--- src/rtl/arb_pkg.sv ---
// Shared types and helpers for the round-robin memory arbiter.
package arb_pkg;

    typedef enum logic [1:0] {
        IDLE    = 2'd0,
        BUSY    = 2'd1,
        RELEASE = 2'd2
    } arb_state_e;

    localparam int TIMEOUT_DFLT = 0;

    function automatic int clog2(input int n);
        int r;
        int v;
        r = 0;
        v = 1;
        while (v < n) begin
            v = v * 2;
            r++;
        end
        return r;
    endfunction

endpackage

--- src/rtl/arb_rr_pick.sv ---
// Round-robin winner select: rotate the eligible mask to start after the
// last grant, priority-encode, then map the offset back to a port index.
module rr_pick
    import arb_pkg::*;
#(
    parameter int NREQ = 4,
    localparam int IDW = clog2(NREQ)
) (
    input  logic [NREQ-1:0] eligible,
    input  logic [IDW-1:0]  last,
    output logic            any,
    output logic [IDW-1:0]  winner
);

    logic [IDW:0]    start;
    logic [IDW:0]    off;
    logic [IDW:0]    sum;
    logic [NREQ-1:0] rot;

    always_comb begin
        start = (last >= IDW'(NREQ - 1)) ? '0 : {1'b0, last} + 1'b1;
        rot   = NREQ'({eligible, eligible} >> start);
        off   = '0;
        for (int i = NREQ - 1; i >= 0; i--) begin
            if (rot[i]) off = (IDW+1)'(i);
        end
        sum = start + off;
        if (sum >= (IDW+1)'(NREQ)) sum = sum - (IDW+1)'(NREQ);
        winner = sum[IDW-1:0];
        any    = |eligible;
    end

endmodule

--- src/rtl/arb_rr.sv ---
// Round-robin arbiter multiplexing NREQ requester ports onto one memory port,
// with per-port enable masking, a bus watchdog and a grant-id output.
//
// state   | meaning
// IDLE    | waiting for an eligible request; arbitrates every cycle
// BUSY    | master request outstanding for port cur; watchdog running
// RELEASE | one-cycle completion/abort pulse; no arbitration
module arb_rr
    import arb_pkg::*;
#(
    parameter int NREQ    = 4,
    parameter int AW      = 64,
    parameter int DW      = 64,
    parameter int TIMEOUT = TIMEOUT_DFLT,
    localparam int IDW    = clog2(NREQ)
) (
    input  logic               clk,
    input  logic               reset,
    input  logic [NREQ-1:0]    req_en,
    input  logic [NREQ*AW-1:0] addr_a,
    input  logic [NREQ*DW-1:0] dout_a,
    input  logic [NREQ-1:0]    req_a,
    input  logic [NREQ-1:0]    wr_a,
    output logic [NREQ*DW-1:0] din_a,
    output logic [NREQ-1:0]    rdy_a,
    output logic [NREQ-1:0]    err_a,
    output logic [AW-1:0]      addr_m,
    output logic [DW-1:0]      dout_m,
    output logic               req_m,
    output logic               wr_m,
    input  logic [DW-1:0]      din_m,
    input  logic               rdy_m,
    output logic               busy,
    output logic [IDW-1:0]     grant_id
);

    localparam int TCW = (clog2(TIMEOUT + 1) < 1) ? 1 : clog2(TIMEOUT + 1);
    localparam logic [TCW-1:0] TC_LAST = TCW'(TIMEOUT - 1);

    arb_state_e      state, state_nxt;
    logic [IDW-1:0]  last, last_nxt;
    logic [IDW-1:0]  cur, cur_nxt;
    logic [TCW-1:0]  tcnt, tcnt_nxt;
    logic [AW-1:0]   addr_nxt;
    logic [DW-1:0]   dout_nxt;
    logic            req_nxt, wr_nxt;
    logic [NREQ-1:0] rdy_nxt, err_nxt;
    logic [DW-1:0]   din_q, din_nxt;
    logic            any;
    logic [IDW-1:0]  winner;
    logic            timeout_hit;

    rr_pick #(.NREQ(NREQ)) u_pick (
        .eligible (req_a & req_en),
        .last     (last),
        .any      (any),
        .winner   (winner)
    );

    assign timeout_hit = (TIMEOUT > 0) && (tcnt == TC_LAST);
    assign din_a       = {NREQ{din_q}};
    assign grant_id    = cur;

    always_comb begin
        state_nxt = state;
        last_nxt  = last;
        cur_nxt   = cur;
        tcnt_nxt  = tcnt;
        addr_nxt  = addr_m;
        dout_nxt  = dout_m;
        req_nxt   = req_m;
        wr_nxt    = wr_m;
        rdy_nxt   = '0;
        err_nxt   = '0;
        din_nxt   = din_q;
        unique case (state)
            IDLE: begin
                if (any) begin
                    state_nxt = BUSY;
                    cur_nxt   = winner;
                    tcnt_nxt  = '0;
                    addr_nxt  = addr_a[int'(winner)*AW +: AW];
                    dout_nxt  = dout_a[int'(winner)*DW +: DW];
                    wr_nxt    = wr_a[winner];
                    req_nxt   = 1'b1;
                end
            end
            BUSY: begin
                // completion takes priority over a watchdog expiring on the same edge
                if (rdy_m) begin
                    din_nxt      = din_m;
                    rdy_nxt[cur] = 1'b1;
                    req_nxt      = 1'b0;
                    wr_nxt       = 1'b0;
                    last_nxt     = cur;
                    state_nxt    = RELEASE;
                end else if (timeout_hit) begin
                    err_nxt[cur] = 1'b1;
                    req_nxt      = 1'b0;
                    wr_nxt       = 1'b0;
                    last_nxt     = cur;
                    state_nxt    = RELEASE;
                end else if (tcnt != '1) begin
                    tcnt_nxt = tcnt + 1'b1;
                end
            end
            RELEASE: state_nxt = IDLE;
            default: state_nxt = IDLE;
        endcase
    end

    always_ff @(posedge clk or negedge reset) begin
        if (!reset) begin
            state  <= IDLE;
            last   <= IDW'(NREQ - 1);
            cur    <= '0;
            tcnt   <= '0;
            addr_m <= '0;
            dout_m <= '0;
            req_m  <= 1'b0;
            wr_m   <= 1'b0;
            rdy_a  <= '0;
            err_a  <= '0;
            din_q  <= '0;
            busy   <= 1'b0;
        end else begin
            state  <= state_nxt;
            last   <= last_nxt;
            cur    <= cur_nxt;
            tcnt   <= tcnt_nxt;
            addr_m <= addr_nxt;
            dout_m <= dout_nxt;
            req_m  <= req_nxt;
            wr_m   <= wr_nxt;
            rdy_a  <= rdy_nxt;
            err_a  <= err_nxt;
            din_q  <= din_nxt;
            busy   <= (state_nxt != IDLE);
        end
    end

endmodule

--- config.mk ---
export PLATFORM = asap7
export DESIGN_NAME = arb_rr
export DESIGN_NICKNAME = d
export VERILOG_FILES = /design/src/rtl/arb_pkg.sv /design/src/rtl/arb_rr_pick.sv /design/src/rtl/arb_rr.sv
export SDC_FILE = /design/constraint.sdc
export NUM_CORES = 1
export LEC_CHECK = 0
export BUFFER_PORTS_ARGS = -buffer_cell BUFx4_ASAP7_75t_R
export CAP_MARGIN = 20
export CORE_AREA = 2 2 31.8 32
export CORNER = TC
export DETAILED_ROUTE_END_ITERATION = 6
export DIE_AREA = 0 0 33.8 34
export PLACE_DENSITY_LB_ADDON = 0.15
export SETUP_SLACK_MARGIN = 2.0
export SYNTH_ARGS = -nofsm -noshare
export SYNTH_HDL_FRONTEND = slang
export SYNTH_SLANG_ARGS = --single-unit
--- constraint.sdc ---
# times in ps, capacitances in fF
create_clock -name clk -period 285 [get_ports clk]
set_input_delay 28.5 -clock clk [delete_from_list [all_inputs] [get_ports clk]]
set_output_delay 28.5 -clock clk [all_outputs]
set_load 1 [all_outputs]
[Yosys cells after proc, flatten, opt, wreduce, memory -nomap -nowiden]
Cells that the tools add are included.
Storage, ports and cells
  output and inout bits: 397
  bits in registers: 205
  input port bits: 591
  word-level logic and storage cells: 54
Operators by class
  order comparisons: 5
  equal/unequal tests: 3
  reductions and logical operators: 8
  $add $sub $neg: 3
  multiplexer cells: 21
  shift operators: 3
  bitwise operators: 1
Operators by type and width (number)
  indexed part select 256 x 9 -> 64 bit: 2
  2-to-1 mux 2 bit: 8
  2-to-1 mux 4 bit: 2
  >> shifter 8 x 3 -> 4 bit: 1
  < comparator 2 x 3 -> 1 bit (second input constant): 2
  2-to-1 mux 1 bit: 5
  bitwise AND 4 bit: 1
  inequality test 2 bit (second input constant): 2
  one-hot mux 1 bit (2 select lines): 2
  one-hot mux 2 bit (2 select lines): 1
  AND reduction 2 bit: 2
  nonzero test 2 bit: 2
  OR reduction 4 bit: 1
  adder 2 x 1 -> 3 bit (second input constant): 1
  adder 3 x 2 -> 3 bit: 1
  >= comparator 3 bit (second input constant): 1
  2-to-1 mux 3 bit: 1
  AND reduction 3 bit: 1
  binary-select mux 1 bit (select 2 bit): 1
  demux 1 bit (select 2 bit): 1
  equality test 2 x 1 -> 1 bit (second input constant): 1
  >= comparator 2 x 1 -> 1 bit (second input constant): 1
  >= comparator 2 bit (second input constant): 1
  zero test 2 bit: 1
  other kinds (2): 2

[Depth between registers and ports, before layout]
Gate-level depths: netlist of the first run.
  word-level depth: 14
  gate-level depth with buffers: 8
  mapped depth without buffers: 5

[Cells and area by module]
From an unflattened synthesis of the first run, not the netlist that was laid out.
Unflattened totals
  cells, all modules: 1539
  area total of the unflattened synthesis: 193.724 µm²
By module, submodules not included
  arb_rr: area each 192.223 µm², times used 1, cells each 1523, seq. area each 77.711 µm²
  rr_pick: area each 1.502 µm², times used 1, cells each 16, seq. area each 0.000 µm²

[Worst setup path after synthesis of the first run]
No wires, ideal clock.
  path kind: register to register
  start: register last[0]
  end: register addr_m[0]
  data arrival time: 284.4 ps
  slack: -18.4 ps
  period minus slack after synthesis: 303.4 ps
  stages on the path, launching flop included: 9
  setup time: 19.0 ps
  buffers on the path: 3
  data required time: 266.0 ps
  path through: DFFASRHQNx1 > NAND3x1 > AO32x1 > BUFx3 > AO211x2 > BUFx3 > BUFx2 > AO221x1 > AO31x2
Between the ends
  word-level cells in the longest chain between the ends: 11
  elaborated cells on any way between the ends: 13
  classes of those cells: 3 x add/sub; 2 x order compare; 2 x shift; 6 x mux
Ends and longest elaborated chain
  start: declaration: line arb_rr.sv:41  | logic [IDW-1:0] last, last_nxt;
  start signal: assignment: line arb_rr.sv:115  | last <= IDW'(NREQ - 1);
  start signal: assignment: line arb_rr.sv:128  | last <= last_nxt;
  adder 2 x 1 -> 3 bit or >= comparator 2 bit (tied branches): line arb_rr_pick.sv:21  | start = (last >= IDW'(NREQ - 1)) ? '0 : {1'b0, last} + 1'b1;
  2-to-1 mux 3 bit (*): line arb_rr_pick.sv:21
  >> shifter 8 x 3 -> 4 bit: line arb_rr_pick.sv:22  | rot = NREQ'({eligible, eligible} >> start);
  2-to-1 mux 2 bit (4 in a row): line arb_rr_pick.sv:25  | if (rot[i]) off = (IDW+1)'(i);
  adder 3 x 2 -> 3 bit (*): line arb_rr_pick.sv:27  | sum = start + off;
  >= comparator 3 bit or subtractor 2 x 1 -> 2 bit (tied branches): line arb_rr_pick.sv:28  | if (sum >= (IDW+1)'(NREQ)) sum = sum - (IDW+1)'(NREQ);
  2-to-1 mux 2 bit (*): line arb_rr_pick.sv:28
  indexed part select 256 x 9 -> 64 bit (*): line arb_rr.sv:82  | addr_nxt = addr_a[int'(winner)*AW +: AW];
  end signal: assignment: line arb_rr.sv:131  | addr_m <= addr_nxt;
  end: declaration: line arb_rr.sv:27  | output logic [AW-1:0] addr_m,
Every way passes the cells marked *; elsewhere a longest branch is shown, timed or not.
A chain may end at the register's enable or synchronous reset.

[Worst setup path after layout of the first run]
  start: register last[0]
  end: register addr_m[24]
The elaborated chain is that of the path after synthesis.

==> results of run 1 <==
## area by class of cell
class | instances | share of cell area, %
Timing Repair Buffer | 1499 | 38.80
Clock buffer | 18 | 1.270
Inverter | 466 | 5.225
Multi-Input combinational cell | 945 | 30.20
Clock inverter | 6 | 0.1942
Sequential cell | 205 | 19.91
Tap cell | 276 | 2.062
Tie cell | 209 | 2.342
## stage by stage
step                      worst slack (ps)  hold WS (ps)  cells  instance area, um^2  utilization [%]
after floorplan                     -13.10         1.832   2177                250.9                -
after global placement              -33.70         32.03   3189                346.9            39.33
after detailed placement            -31.54         32.32   3189                346.9            39.33
after CTS                           -34.29       0.08552   3584                380.5            43.13
after global routing                -46.29         1.558   3624                390.4            44.25
final                               -39.58         7.598   3624                390.4            44.25
## flip-flops by register name, summed over array words and instances, names as in the netlist
name,flops
addr_m,64
busy,1
din_q,64
dout_m,64
grant_id,2
last,2
rdy_a,4
req_m,1
state,2
wr_m,1
## power breakdown
part / switching, mW / internal, mW
registers: 0.127 / 1.44
logic: 2.69 / 3.34
clock network: 0.349 / 0.377
## routing by layer
metal | GRT usage [%] | wire length (um)
M2 | 22.65 | 4064
M3 | 20.44 | 4899
M5 | 5.635 | 1029
M6 | 0 | 4
M4 | 5.918 | 1566
M7 | 0 | 1
## worst max-delay path, delay by kind of cell, from the launching register on
family	cells	cell delay [ps]
AND/OR/NAND/NOR	1	25
flip-flops	1	79
AO/OA/AOI/OAI	4	130
buffers and inverters	3	65
## cell families after synthesis
group,share of synthesized area [%]
compound gates,31.18
xor+xnor,0.06641
buf+inv,19.16
flops,32.18
other cells,0.03623
simple gates,17.38
## final timing paths
path	slack [ps]	end	cells past startpoint
hold reg to reg	70	req_m	2
setup reg to reg	-40	addr_m[24]	8
max in group asynchronous	194	last[0]	5
hold / removal	8	addr_m[28]	3
setup / recovery	-40	addr_m[24]	8
min in group asynchronous	19	dout_m[53]	5
## layout by cell type (no fill, tap or decap), types with 6 or more instances in the layout
cell	Yosys	layout
OA21x2_ASAP7_75t_R	7	7
TIEHIx1_ASAP7_75t_R	1	205
AO221x1_ASAP7_75t_R	259	258
BUFx4_ASAP7_75t_R	0	983
NOR2x1_ASAP7_75t_R	258	254
AND2x2_ASAP7_75t_R	195	194
AO31x2_ASAP7_75t_R	129	129
BUFx6f_ASAP7_75t_R	0	60
AO21x1_ASAP7_75t_R	65	65
AND3x1_ASAP7_75t_R	7	6
BUFx2_ASAP7_75t_R	337	372
BUFx3_ASAP7_75t_R	15	41
INVx1_ASAP7_75t_R	466	465
BUFx16f_ASAP7_75t_R	0	17
BUFx12f_ASAP7_75t_R	0	27
DFFASRHQNx1_ASAP7_75t_R	205	205
NAND2x1_ASAP7_75t_R	7	7
## repair_timing
| action | CTS | global route |
|---|---|---|
| setup buffers | 0 | 14 |
| hold buffers | 370 | 3 |
| pin swaps | 6 | 36 |
| setup endpoints to repair | 129 | 133 |
| cloned | 1 | 24 |
| hold endpoints to repair | 239 | 3 |
==> summary.md, run 1 <==
| Metric | Value |
|---|---|
| Clock latency reported for the late side of the worst-skew pair | `84 ps` |
| Row cnt | `110` |
| Drt initial violations | `831` |
| Area taken by flip-flops and latches | `77.71 um^2` |
| Average cell area after synthesis | `0.1226 um^2` |
| CTS root buf | `BUFx8_ASAP7_75t_R` |
| Worst path max stage delay | `79 ps` |
| Std-Cell Core Area | `882.1 um^2` |
| Netlist area before placement | `241.5 um^2` |
| Worst Skew | `7.434 ps` |
| Share of layout cells above drive strength 1 | `55.76%` |
| Number of warnings reported in the yosys synthesis log | `1` |
| Total Nets Final | `3932` |
| # port buffers | `983` |
| Post-synthesis sequential area ratio | `32.18%` |
| Share of the cycle needed by the critical path after routing | `113.9%` |
| Worst Hold Class | `input port to flop` |
| Critical Path Slowest Stage Cell | `DFFASRHQNx1_ASAP7_75t_R` |
| Worst setup path startpoint | `last[0]` |
| Reported max-cap violation count | `0` |
| Count of final setup violators | `129` |
| X dimension of the die | `33.80 um` |
| Required time of the critical path | `352 ps` |
| Number of clock buffers inserted by TritonCTS | `15` |
| Total wire length after detailed routing | `11.56 mm` |
| Number of inserted diodes | `0` |
| Clock buffer depth | `3` |
| Critical Path End Type | `flop` |
| Ordered list of cells on the worst path | `NAND3x1 > AO32x2 > AO211x2 > BUFx6f > BUFx12f > BUFx16f > AO221x1 > AO31x2` |
| Via count of the first global-routing pass | `22100` |
| Gp weighted congestion | `0.6087` |
| Sum of negative setup slack | `-3721 ps` |
| Leading area contributor after synthesis | `DFFASRHQNx1_ASAP7_75t_R` |
| Crit path launch type | `flop` |
| Layout Area Growth over Synthesis | `61.65%` |
| Result of the run | `finished with violations` |
| Htree depth | `1` |
| Library cells used by synthesis | `26` |
| Post-DR vias/cell | `6.694` |
| TritonCTS Sinks | `205` |
| Leakage power total | `313.8 nW` |
| Number of fill cells in the layout | `4524` |
| GRT Util Overall | `11.06%` |
| Drc violations | `0` |
| Post-synthesis async set-or-reset flop share | `100.0%` |
| Share of the synthesized area in the top cell type | `32.18%` |
| Grt ovf | `0` |
| IO Pins | `988` |
| Total area of multi-input combinational cells | `117.9 um^2` |
| Setup repair after global routing missed its margin | `true` |
| Starting Density | `27.38%` |
| Leading post-synthesis cells by instance count | `INVx1_ASAP7_75t_R, BUFx2_ASAP7_75t_R, AO221x1_ASAP7_75t_R` |
| VDD IR max | `5923 uV` |
| Pin count of the biggest net entering global routing | `92` |
| Overall die area | `1149 um^2` |
| Power density over cell area | `21330 nW/um^2` |
| Final Hold Fails | `0` |
| Pins Over Slew Limit | `0` |
| Number of storage elements in the synthesis netlist | `205` |
| Failing checks | `negative setup slack` |
| Total power draw | `8.327 mW` |
| Router iterations before antenna repair | `7` |
| Setup slack after layout | `-39.58 ps` |
| Actual transition at the worst max-transition pin | `124.1 ps` |
| Global-route wire length before repair | `15.36 mm` |
| Via count | `24260` |
| Detailed placer's ending HPWL | `9.128 mm` |
| Y dimension of the die | `34 um` |
| Crit path arrival time | `392 ps` |
| Peak clock frequency supported by timing | `3.081 GHz` |
| Library cell with the highest instance count after synthesis | `INVx1_ASAP7_75t_R` |
| Clock transition time at the flip-flop clock pins of the worst setup and hold paths | `18 ps` |
| Worst reg2reg path startpoint | `last[0]` |
| Synth Instances | `1970` |
| Average wire length per cell after detail routing | `3.191 um` |
| TritonCTS clock tree | `built` |
| Time the final worst path needs with I/O delays and setup | `324.6 ps` |
| Largest cells by area after synthesis | `DFFASRHQNx1_ASAP7_75t_R, AO221x1_ASAP7_75t_R, AO31x2_ASAP7_75t_R` |
| Headroom to the max-slew limit | `61.23%` |
| Dominant register cell in the synthesized netlist | `DFFASRHQNx1_ASAP7_75t_R` |
| Crit Path Max Fanout | `6` |
| Post-DRT Antenna Nets | `0` |
| Critical path class | `flop to flop` |
| Startpoint of the tightest hold check path | `addr_a[28]` |
Power figures use the tool's default switching activity.
==> inputs of run 2 (changes only) <==
Settings changed: CAP_MARGIN 20 to unset, RECOVER_POWER set to 100, SETUP_SLACK_MARGIN 2.0 to unset.
==> run 2 against run 1 <==
The flow still finishes with violations (negative setup slack). Setup slack lost 0.46 ps. Flip-flop and latch count stayed put. Largest cell class unchanged. Global-route usage unchanged. Fmax is 0.14% lower. Clock skew is 0.13 ps lower. Power about the same. Final area fell by 0.19%.
==> summary.md, run 2 (synthesis gave the netlist of run 1 again) <==
| Metric | Value |
|---|---|
| GRT Util Overall | `11.06% (unchanged)` |
| Most frequent standard cell in the layout excluding fill and tap cells | `BUFx4_ASAP7_75t_R` |
| # port buffers | `983 (unchanged)` |
| Share of the cycle needed by the critical path after routing | `114.0% (+0.16 points)` |
| Std-Cell Core Area | `882.1 um^2 (unchanged)` |
| Total Nets Final | `3932 (unchanged)` |
| Power density over cell area | `21360 nW/um^2 (+0.13%)` |
| CTS root buf | `BUFx8_ASAP7_75t_R` |
| Time the final worst path needs with I/O delays and setup | `325.0 ps (+0.4572 ps)` |
| Number of inserted diodes | `0 (unchanged)` |
| Critical Path End Type | `flop` |
| Router iterations before antenna repair | `6 (-1)` |
| Layout Area Growth over Synthesis | `61.34%` |
| Worst-case register-to-register setup slack | `-40 ps (about the same)` |
| Via count | `24370 (+0.47%)` |
| Pin count of the biggest net entering global routing | `92 (unchanged)` |
| Crit path arrival time | `392 ps (about the same)` |
| Finished Core Util | `44.17% (-0.084 points)` |
| Leakage power total | `312.3 nW (-0.49%)` |
| TritonCTS Sinks | `205 (unchanged)` |
| Result of the run | `finished with violations` |
| Share of layout cells above drive strength 1 | `55.70% (-0.060 points)` |
| Peak clock frequency supported by timing | `3.077 GHz (-0.14%)` |
| Global-route wire length before repair | `15.36 mm (unchanged)` |
| Average wire length per cell after detail routing | `3.193 um (about the same)` |
| Setup repair after global routing missed its margin | `true` |
| TritonCTS clock tree | `built` |
| Post-DR vias/cell | `6.725 (+0.47%)` |
| Placement-stage worst setup slack | `-31.54 ps (unchanged)` |
| Count of final setup violators | `131 (+1.6%)` |
| Clock latency reported for the late side of the worst-skew pair | `85 ps (about the same)` |
| Actual transition at the worst max-transition pin | `291.3 ps (+167.2 ps)` |
| Endpoint of the lowest-slack register-to-register path | `addr_m[24]` |
| Placed Instance Area | `346.9 um^2 (unchanged)` |
| Critical path class | `flop to flop` |
| Gp weighted congestion | `0.6087 (unchanged)` |
| Final Hold Fails | `0 (unchanged)` |
| Largest registers | `addr_m x64, din_q x64, dout_m x64` |
| Grt ovf | `0 (unchanged)` |
| Clock transition time at the flip-flop clock pins of the worst setup and hold paths | `18 ps (about the same)` |
| Leading cell types in the layout, fill and taps excluded | `BUFx4_ASAP7_75t_R, INVx1_ASAP7_75t_R, BUFx2_ASAP7_75t_R` |
| Starting Density | `27.38% (unchanged)` |
| Crit path launch type | `flop` |
| IO Pins | `988 (unchanged)` |
| Worst reg2reg path startpoint | `last[0]` |
| Failing checks | `negative setup slack` |
| Number of clock buffers inserted by TritonCTS | `15 (unchanged)` |
| Drt initial violations | `808 (-2.8%)` |
| Worst Skew | `7.304 ps (-0.1296 ps)` |
| Overall die area | `1149 um^2 (unchanged)` |
| Crit Path Max Fanout | `6 (unchanged)` |
| VDD IR max | `5922 uV (about the same)` |
| Drc violations | `0 (unchanged)` |
| Worst-case hold path end point | `addr_m[28]` |
| Worst reg2reg path depth | `8 (unchanged)` |
| Headroom to the max-slew limit | `8.981% (-52 points)` |
| Row cnt | `110 (unchanged)` |
| Startpoint of the tightest hold check path | `addr_a[28]` |
| Number of instances on the worst hold path | `3 (unchanged)` |
| Post-route cell area | `389.6 um^2 (-0.19%)` |
| X dimension of the die | `33.80 um (unchanged)` |
| Htree depth | `1 (unchanged)` |
| Y dimension of the die | `34 um (unchanged)` |
| Via count of the first global-routing pass | `22100 (unchanged)` |
| Post-DRT Antenna Nets | `0 (unchanged)` |
| Total wire length after detailed routing | `11.57 mm (about the same)` |
| Detailed placer's ending HPWL | `9.128 mm (unchanged)` |
| Worst Hold Class | `input port to flop` |
| Number of fill cells in the layout | `4519 (-0.11%)` |
| Pins Over Slew Limit | `0 (unchanged)` |
| Setup slack after layout | `-40.04 ps (-0.4572 ps)` |
| Required time of the critical path | `352 ps (about the same)` |
| Clock buffer depth | `3 (unchanged)` |
| Reported max-cap violation count | `0 (unchanged)` |
==> run 2: layer usage <==
layer	GRT usage (%)	up-vias	wire [um]
M7	0	-	1
M6	0	2	4
M5	5.635	8	1032
M4	5.918	589	1565
M3	20.44	2168	4902
M2	22.65	12840	4065
M1	-	8765	-
==> run 2: worst max-delay path by stage <==
stage,start,end,slack (ps),cells past startpoint
2_1_floorplan,last[0],wr_m,-13,8
3_3_place_gp,last[0],dout_m[54],-34,8
3_5_place_dp,last[0],dout_m[54],-32,8
4_1_cts,last[0],addr_m[26],-34,6
5_1_grt,last[0],dout_m[43],-46,8
6_report,last[0],addr_m[24],-40,8
==> run 2: timing repair <==
item	4_1_cts	5_1_grt
cloned	1	24
endpoints found under the setup margin	129	133
hold endpoints to repair	239	3
setup buffers	0	14
pin swaps	6	36
hold buffers	370	3
==> run 2: worst max-delay path, cell delays in order (launching register included) <==
cell and delay (ps):
DFFASRHQNx1_ASAP7_75t_R 79, NAND3x1_ASAP7_75t_R 25, AO32x2_ASAP7_75t_R 35, AO211x2_ASAP7_75t_R 33, BUFx6f_ASAP7_75t_R 24, BUFx12f_ASAP7_75t_R 20, BUFx16f_ASAP7_75t_R 21, AO221x1_ASAP7_75t_R 38
AO31x2_ASAP7_75t_R 24
==> run 2: stage by stage <==
| step | total power, mW | setup TNS, ps | std cells | hold WS [ps] |
|---|---|---|---|---|
| floorplan | 5.161 | -1686 | 2177 | 1.832 |
| global placement | 7.110 | -2915 | 3189 | 32.03 |
| detailed placement | 7.132 | -2788 | 3189 | 32.32 |
| CTS | 7.986 | -3738 | 3584 | 0.08552 |
| global route | 8.647 | -5564 | 3624 | 1.558 |
| finish | 8.321 | -3777 | 3624 | 7.586 |
==> run 2: area by class of cell <==
| type | instances | area (um^2) | share of cell area (%) |
|---|---|---|---|
| Clock buffer | 18 | 4.957 | 1.272 |
| Clock inverter | 6 | 0.7582 | 0.1946 |
| Inverter | 466 | 20.38 | 5.231 |
| Multi-Input combinational cell | 945 | 117.9 | 30.25 |
| Sequential cell | 205 | 77.71 | 19.95 |
| Tap cell | 276 | 8.048 | 2.066 |
| Tie cell | 209 | 9.142 | 2.346 |
| Timing Repair Buffer | 1499 | 150.8 | 38.69 |
==> run 2: power by group <==
group | switching, mW | leakage (nW) | internal (mW)
Clock | 0.349 | 8.36 | 0.377
Sequential | 0.127 | 35.0 | 1.44
Combinational | 2.69 | 269 | 3.33
==> inputs of run 3 (changes only) <==
Settings changed: CORE_AREA 2 2 31.8 32 to 2 2 31.4 31.6, DIE_AREA 0 0 33.8 34 to 0 0 33.4 33.6, SYNTH_HIERARCHICAL set to 1, SYNTH_MINIMUM_KEEP_SIZE set to 0.
==> run 3 against run 2 <==
The run still ends with negative setup slack unresolved. Clock-buffer cell count stayed put. Sequential power hardly changed. Synthesized cell count is 22% lower. Critical path depth is 2 higher. Flip-flop and latch count stayed put. Final area is 13% lower.
==> summary.md, run 3 <==
| Metric | Value |
|---|---|
| Time the final worst path needs with I/O delays and setup | `348.6 ps (+23.57 ps)` |
| Leading area contributor after synthesis | `DFFASRHQNx1_ASAP7_75t_R` |
| Grt ovf | `0 (unchanged)` |
| Family with the most delay on the worst path | `compound AO/OA/AOI/OAI gates` |
| Total power draw | `7.252 mW (-13%)` |
| Number of storage elements in the synthesis netlist | `205 (unchanged)` |
| Synth Instances | `1539 (-22%)` |
| Critical path class | `flop to flop` |
| Crit path launch type | `flop` |
| Required time of the critical path | `348 ps (-4 ps)` |
| Htree depth | `1 (unchanged)` |
| VDD IR max | `5561 uV (-6.1%)` |
| Gp weighted congestion | `0.6137 (+0.82%)` |
| Count of final setup violators | `132 (+0.76%)` |
| Overall die area | `1122 um^2 (-2.3%)` |
| Total Nets Final | `3507 (-11%)` |
| Dominant register cell in the synthesized netlist | `DFFASRHQNx1_ASAP7_75t_R` |
| Power density over cell area | `21510 nW/um^2 (+0.72%)` |
| Detailed placer's ending HPWL | `8.052 mm (-12%)` |
| Worst Skew | `7.477 ps (+0.1728 ps)` |
| Worst setup path end | `dout_m[6]` |
| Row cnt | `109 (-0.91%)` |
| Std-Cell Core Area | `862.9 um^2 (-2.2%)` |
| Average wire length per cell after detail routing | `3.176 um (-0.53%)` |
| Reported max-cap violation count | `0 (unchanged)` |
| Most used routing layer | `M2` |
| TritonCTS clock tree | `built` |
| Clock buffer depth | `3 (unchanged)` |
| Sum of negative setup slack | `-7279 ps (-3503 ps)` |
| Largest registers | `addr_m x64, din_q x64, dout_m x64` |
| Placed Instance Area | `297.3 um^2 (-14%)` |
| TritonCTS Sinks | `205 (unchanged)` |
| Critical Path Slowest Stage Cell | `DFFASRHQNx1_ASAP7_75t_R` |
| Failing checks | `negative setup slack` |
| Global routing usage on M4 | `6.506% (+0.59 points)` |
| Library cells used by synthesis | `26 (unchanged)` |
| IO Pins | `988 (unchanged)` |
| Worst-case register-to-register setup slack | `-64 ps (-24 ps)` |
| Y dimension of the die | `33.60 um (-1.2%)` |
| Drt initial violations | `531 (-34%)` |
| Clock latency reported for the late side of the worst-skew pair | `87 ps (+2 ps)` |
| Setup repair after global routing missed its margin | `true` |
| Startpoint of the tightest hold check path | `din_m[12]` |
| Leading post-synthesis cells by instance count | `BUFx2_ASAP7_75t_R, INVx1_ASAP7_75t_R, DFFASRHQNx1_ASAP7_75t_R` |
| Drc violations | `0 (unchanged)` |
| GRT Util Overall | `10.10% (-0.96 points)` |
| # port buffers | `983 (unchanged)` |
| Via count of the first global-routing pass | `19770 (-11%)` |
| Number of placed instances, taps included | `2774 (-13%)` |
| Library cell with the highest instance count after synthesis | `BUFx2_ASAP7_75t_R` |
| Number of inserted diodes | `0 (unchanged)` |
| Post-DR vias/cell | `6.505 (-3.3%)` |
| Average cell area after synthesis | `0.1259 um^2 (+2.7%)` |
| Crit Path Max Fanout | `8 (+2)` |
| Most frequent standard cell in the layout excluding fill and tap cells | `BUFx4_ASAP7_75t_R` |
| Placement-stage worst setup slack | `-72.89 ps (-41.35 ps)` |
| Layout Area Growth over Synthesis | `74.01%` |
| Share of the synthesized area in the top cell type | `40.11% (+7.9 points)` |
| Worst setup path startpoint | `last[0]` |
| Share of the cycle needed by the critical path after routing | `122.3% (+8.3 points)` |
| Pins Over Slew Limit | `0 (unchanged)` |
| Result of the run | `finished with violations` |
| Crit path arrival time | `412 ps (+20 ps)` |
| Share of layout cells above drive strength 1 | `67.07% (+11 points)` |
| Hold slack | `5.226 ps (-2.360 ps)` |
| Number of warnings reported in the yosys synthesis log | `33 (+32)` |
| Total wire length after detailed routing | `10.15 mm (-12%)` |
| Post-synthesis sequential area ratio | `40.11% (+7.9 points)` |
| Post-route cell area | `337.1 um^2 (-13%)` |
| Worst reg2reg path depth | `10 (+2)` |
| Endpoint of the lowest-slack register-to-register path | `dout_m[6]` |
| X dimension of the die | `33.40 um (-1.2%)` |
| Leakage power total | `298.7 nW (-4.3%)` |
| Ordered list of cells on the worst path | `INVx2 > INVx2 > AO221x1 > AO32x2 > BUFx6f > INVx11 > BUFx12f > BUFx12f > AO21x1 > AO221x1` |
| Post-synthesis async set-or-reset flop share | `100.0% (unchanged)` |
| Worst path max stage delay | `60 ps (-19 ps)` |
| Worst Hold Class | `input port to flop` |
| Largest cells by area after synthesis | `DFFASRHQNx1_ASAP7_75t_R, BUFx2_ASAP7_75t_R, AO221x1_ASAP7_75t_R` |
| Total stage count of the critical path | `10 (+2)` |
| Starting Density | `22.45% (-4.9 points)` |
| CTS root buf | `BUFx8_ASAP7_75t_R` |
| Number of clock buffers inserted by TritonCTS | `15 (unchanged)` |
| Worst reg2reg path startpoint | `last[0]` |
| Final Hold Fails | `0 (unchanged)` |
| Netlist area before placement | `193.7 um^2 (-20%)` |
| Global-route wire length before repair | `13.62 mm (-11%)` |
| Setup slack after layout | `-63.60 ps (-23.57 ps)` |
| Actual transition at the worst max-transition pin | `243.8 ps (-47.43 ps)` |
| Via count | `20800 (-15%)` |
| Headroom to the max-slew limit | `23.80% (+15 points)` |
| Critical Path End Type | `flop` |
| Count of buffer and inverter cells on the critical path | `6 (+3)` |
| Filler-free cell count of the finished design | `3197 (-12%)` |
| Router iterations before antenna repair | `4 (-2)` |
| Post-DRT Antenna Nets | `0 (unchanged)` |
| M3 usage | `17.74% (-2.7 points)` |
| Leading cell types in the layout, fill and taps excluded | `BUFx4_ASAP7_75t_R, BUFx2_ASAP7_75t_R, INVx1_ASAP7_75t_R` |
| M2 Usage GRT | `20.44% (-2.2 points)` |
| Pin count of the biggest net entering global routing | `67 (-27%)` |
| Peak clock frequency supported by timing | `2.869 GHz (-6.8%)` |
| Clock transition time at the flip-flop clock pins of the worst setup and hold paths | `17 ps (about the same)` |
| Finished Core Util | `39.06% (-5.1 points)` |
-- run 3: tightest hold or removal path, cell delays in order --
cell and delay (ps):
BUFx2_ASAP7_75t_R 16, BUFx4_ASAP7_75t_R 24, AND2x2_ASAP7_75t_R 19, AO21x1_ASAP7_75t_R 17
-- run 3: worst min path at each step --
stage                       endpoint  slack [ps]  cells past startpoint
after floorplan              last[0]           2                      0
after CTS                 dout_m[27]         0.1                      4
after global routing       din_q[55]        0.02                      4
after global placement      din_q[6]          40                      1
final                      din_q[12]           5                      4
after detailed placement    din_q[6]          40                      1
-- run 3: logic make-up after synthesis --
| logic type | Yosys count | synth area share, % |
|---|---|---|
| AND/OR/NAND/NOR | 344 | 15.66 |
| flip-flops | 205 | 40.11 |
| buffers and inverters | 523 | 17.15 |
| XOR/XNOR | 1 | 0.08279 |
| other | 2 | 0.04516 |
| AO/OA/AOI/OAI | 464 | 26.94 |
-- run 3: timing repair --
action / in CTS / in global routing
pin swaps: 15 / 24
gates cloned: 12 / 10
endpoints found under the hold margin: 240 / 8
gates resized for setup: 46 / 32
setup buffers: 4 / 6
hold buffers: 358 / 8
setup endpoints to repair: 131 / 131
-- run 3: power by group --
part | switching [mW] | internal, mW | leakage [nW]
clock | 0.351 | 0.371 | 8.34
combinational | 2.05 | 2.92 | 256
sequential | 0.127 | 1.43 | 34.8
-- run 3: cell type report --
cell class / instances / area [um^2]
fill: 4336 / 525.8
tie: 209 / 9.142
multi-input combinational: 810 / 82.83
timing repair buffer: 1459 / 144.0
timing repair inverter: 1 / 0.1021
sequential: 205 / 77.71
inverter: 215 / 9.608
tap: 273 / 7.961
clock inverter: 7 / 0.8748
clock buffer: 18 / 4.855
-- run 3: routing by layer --
metal  wire length (um)  share of wire (%)
M2                 3573                 35
M3                 4097                 40
M4                 1466                 14
M5                 1017                 10
M6                    0                  0
M7                    0                  0
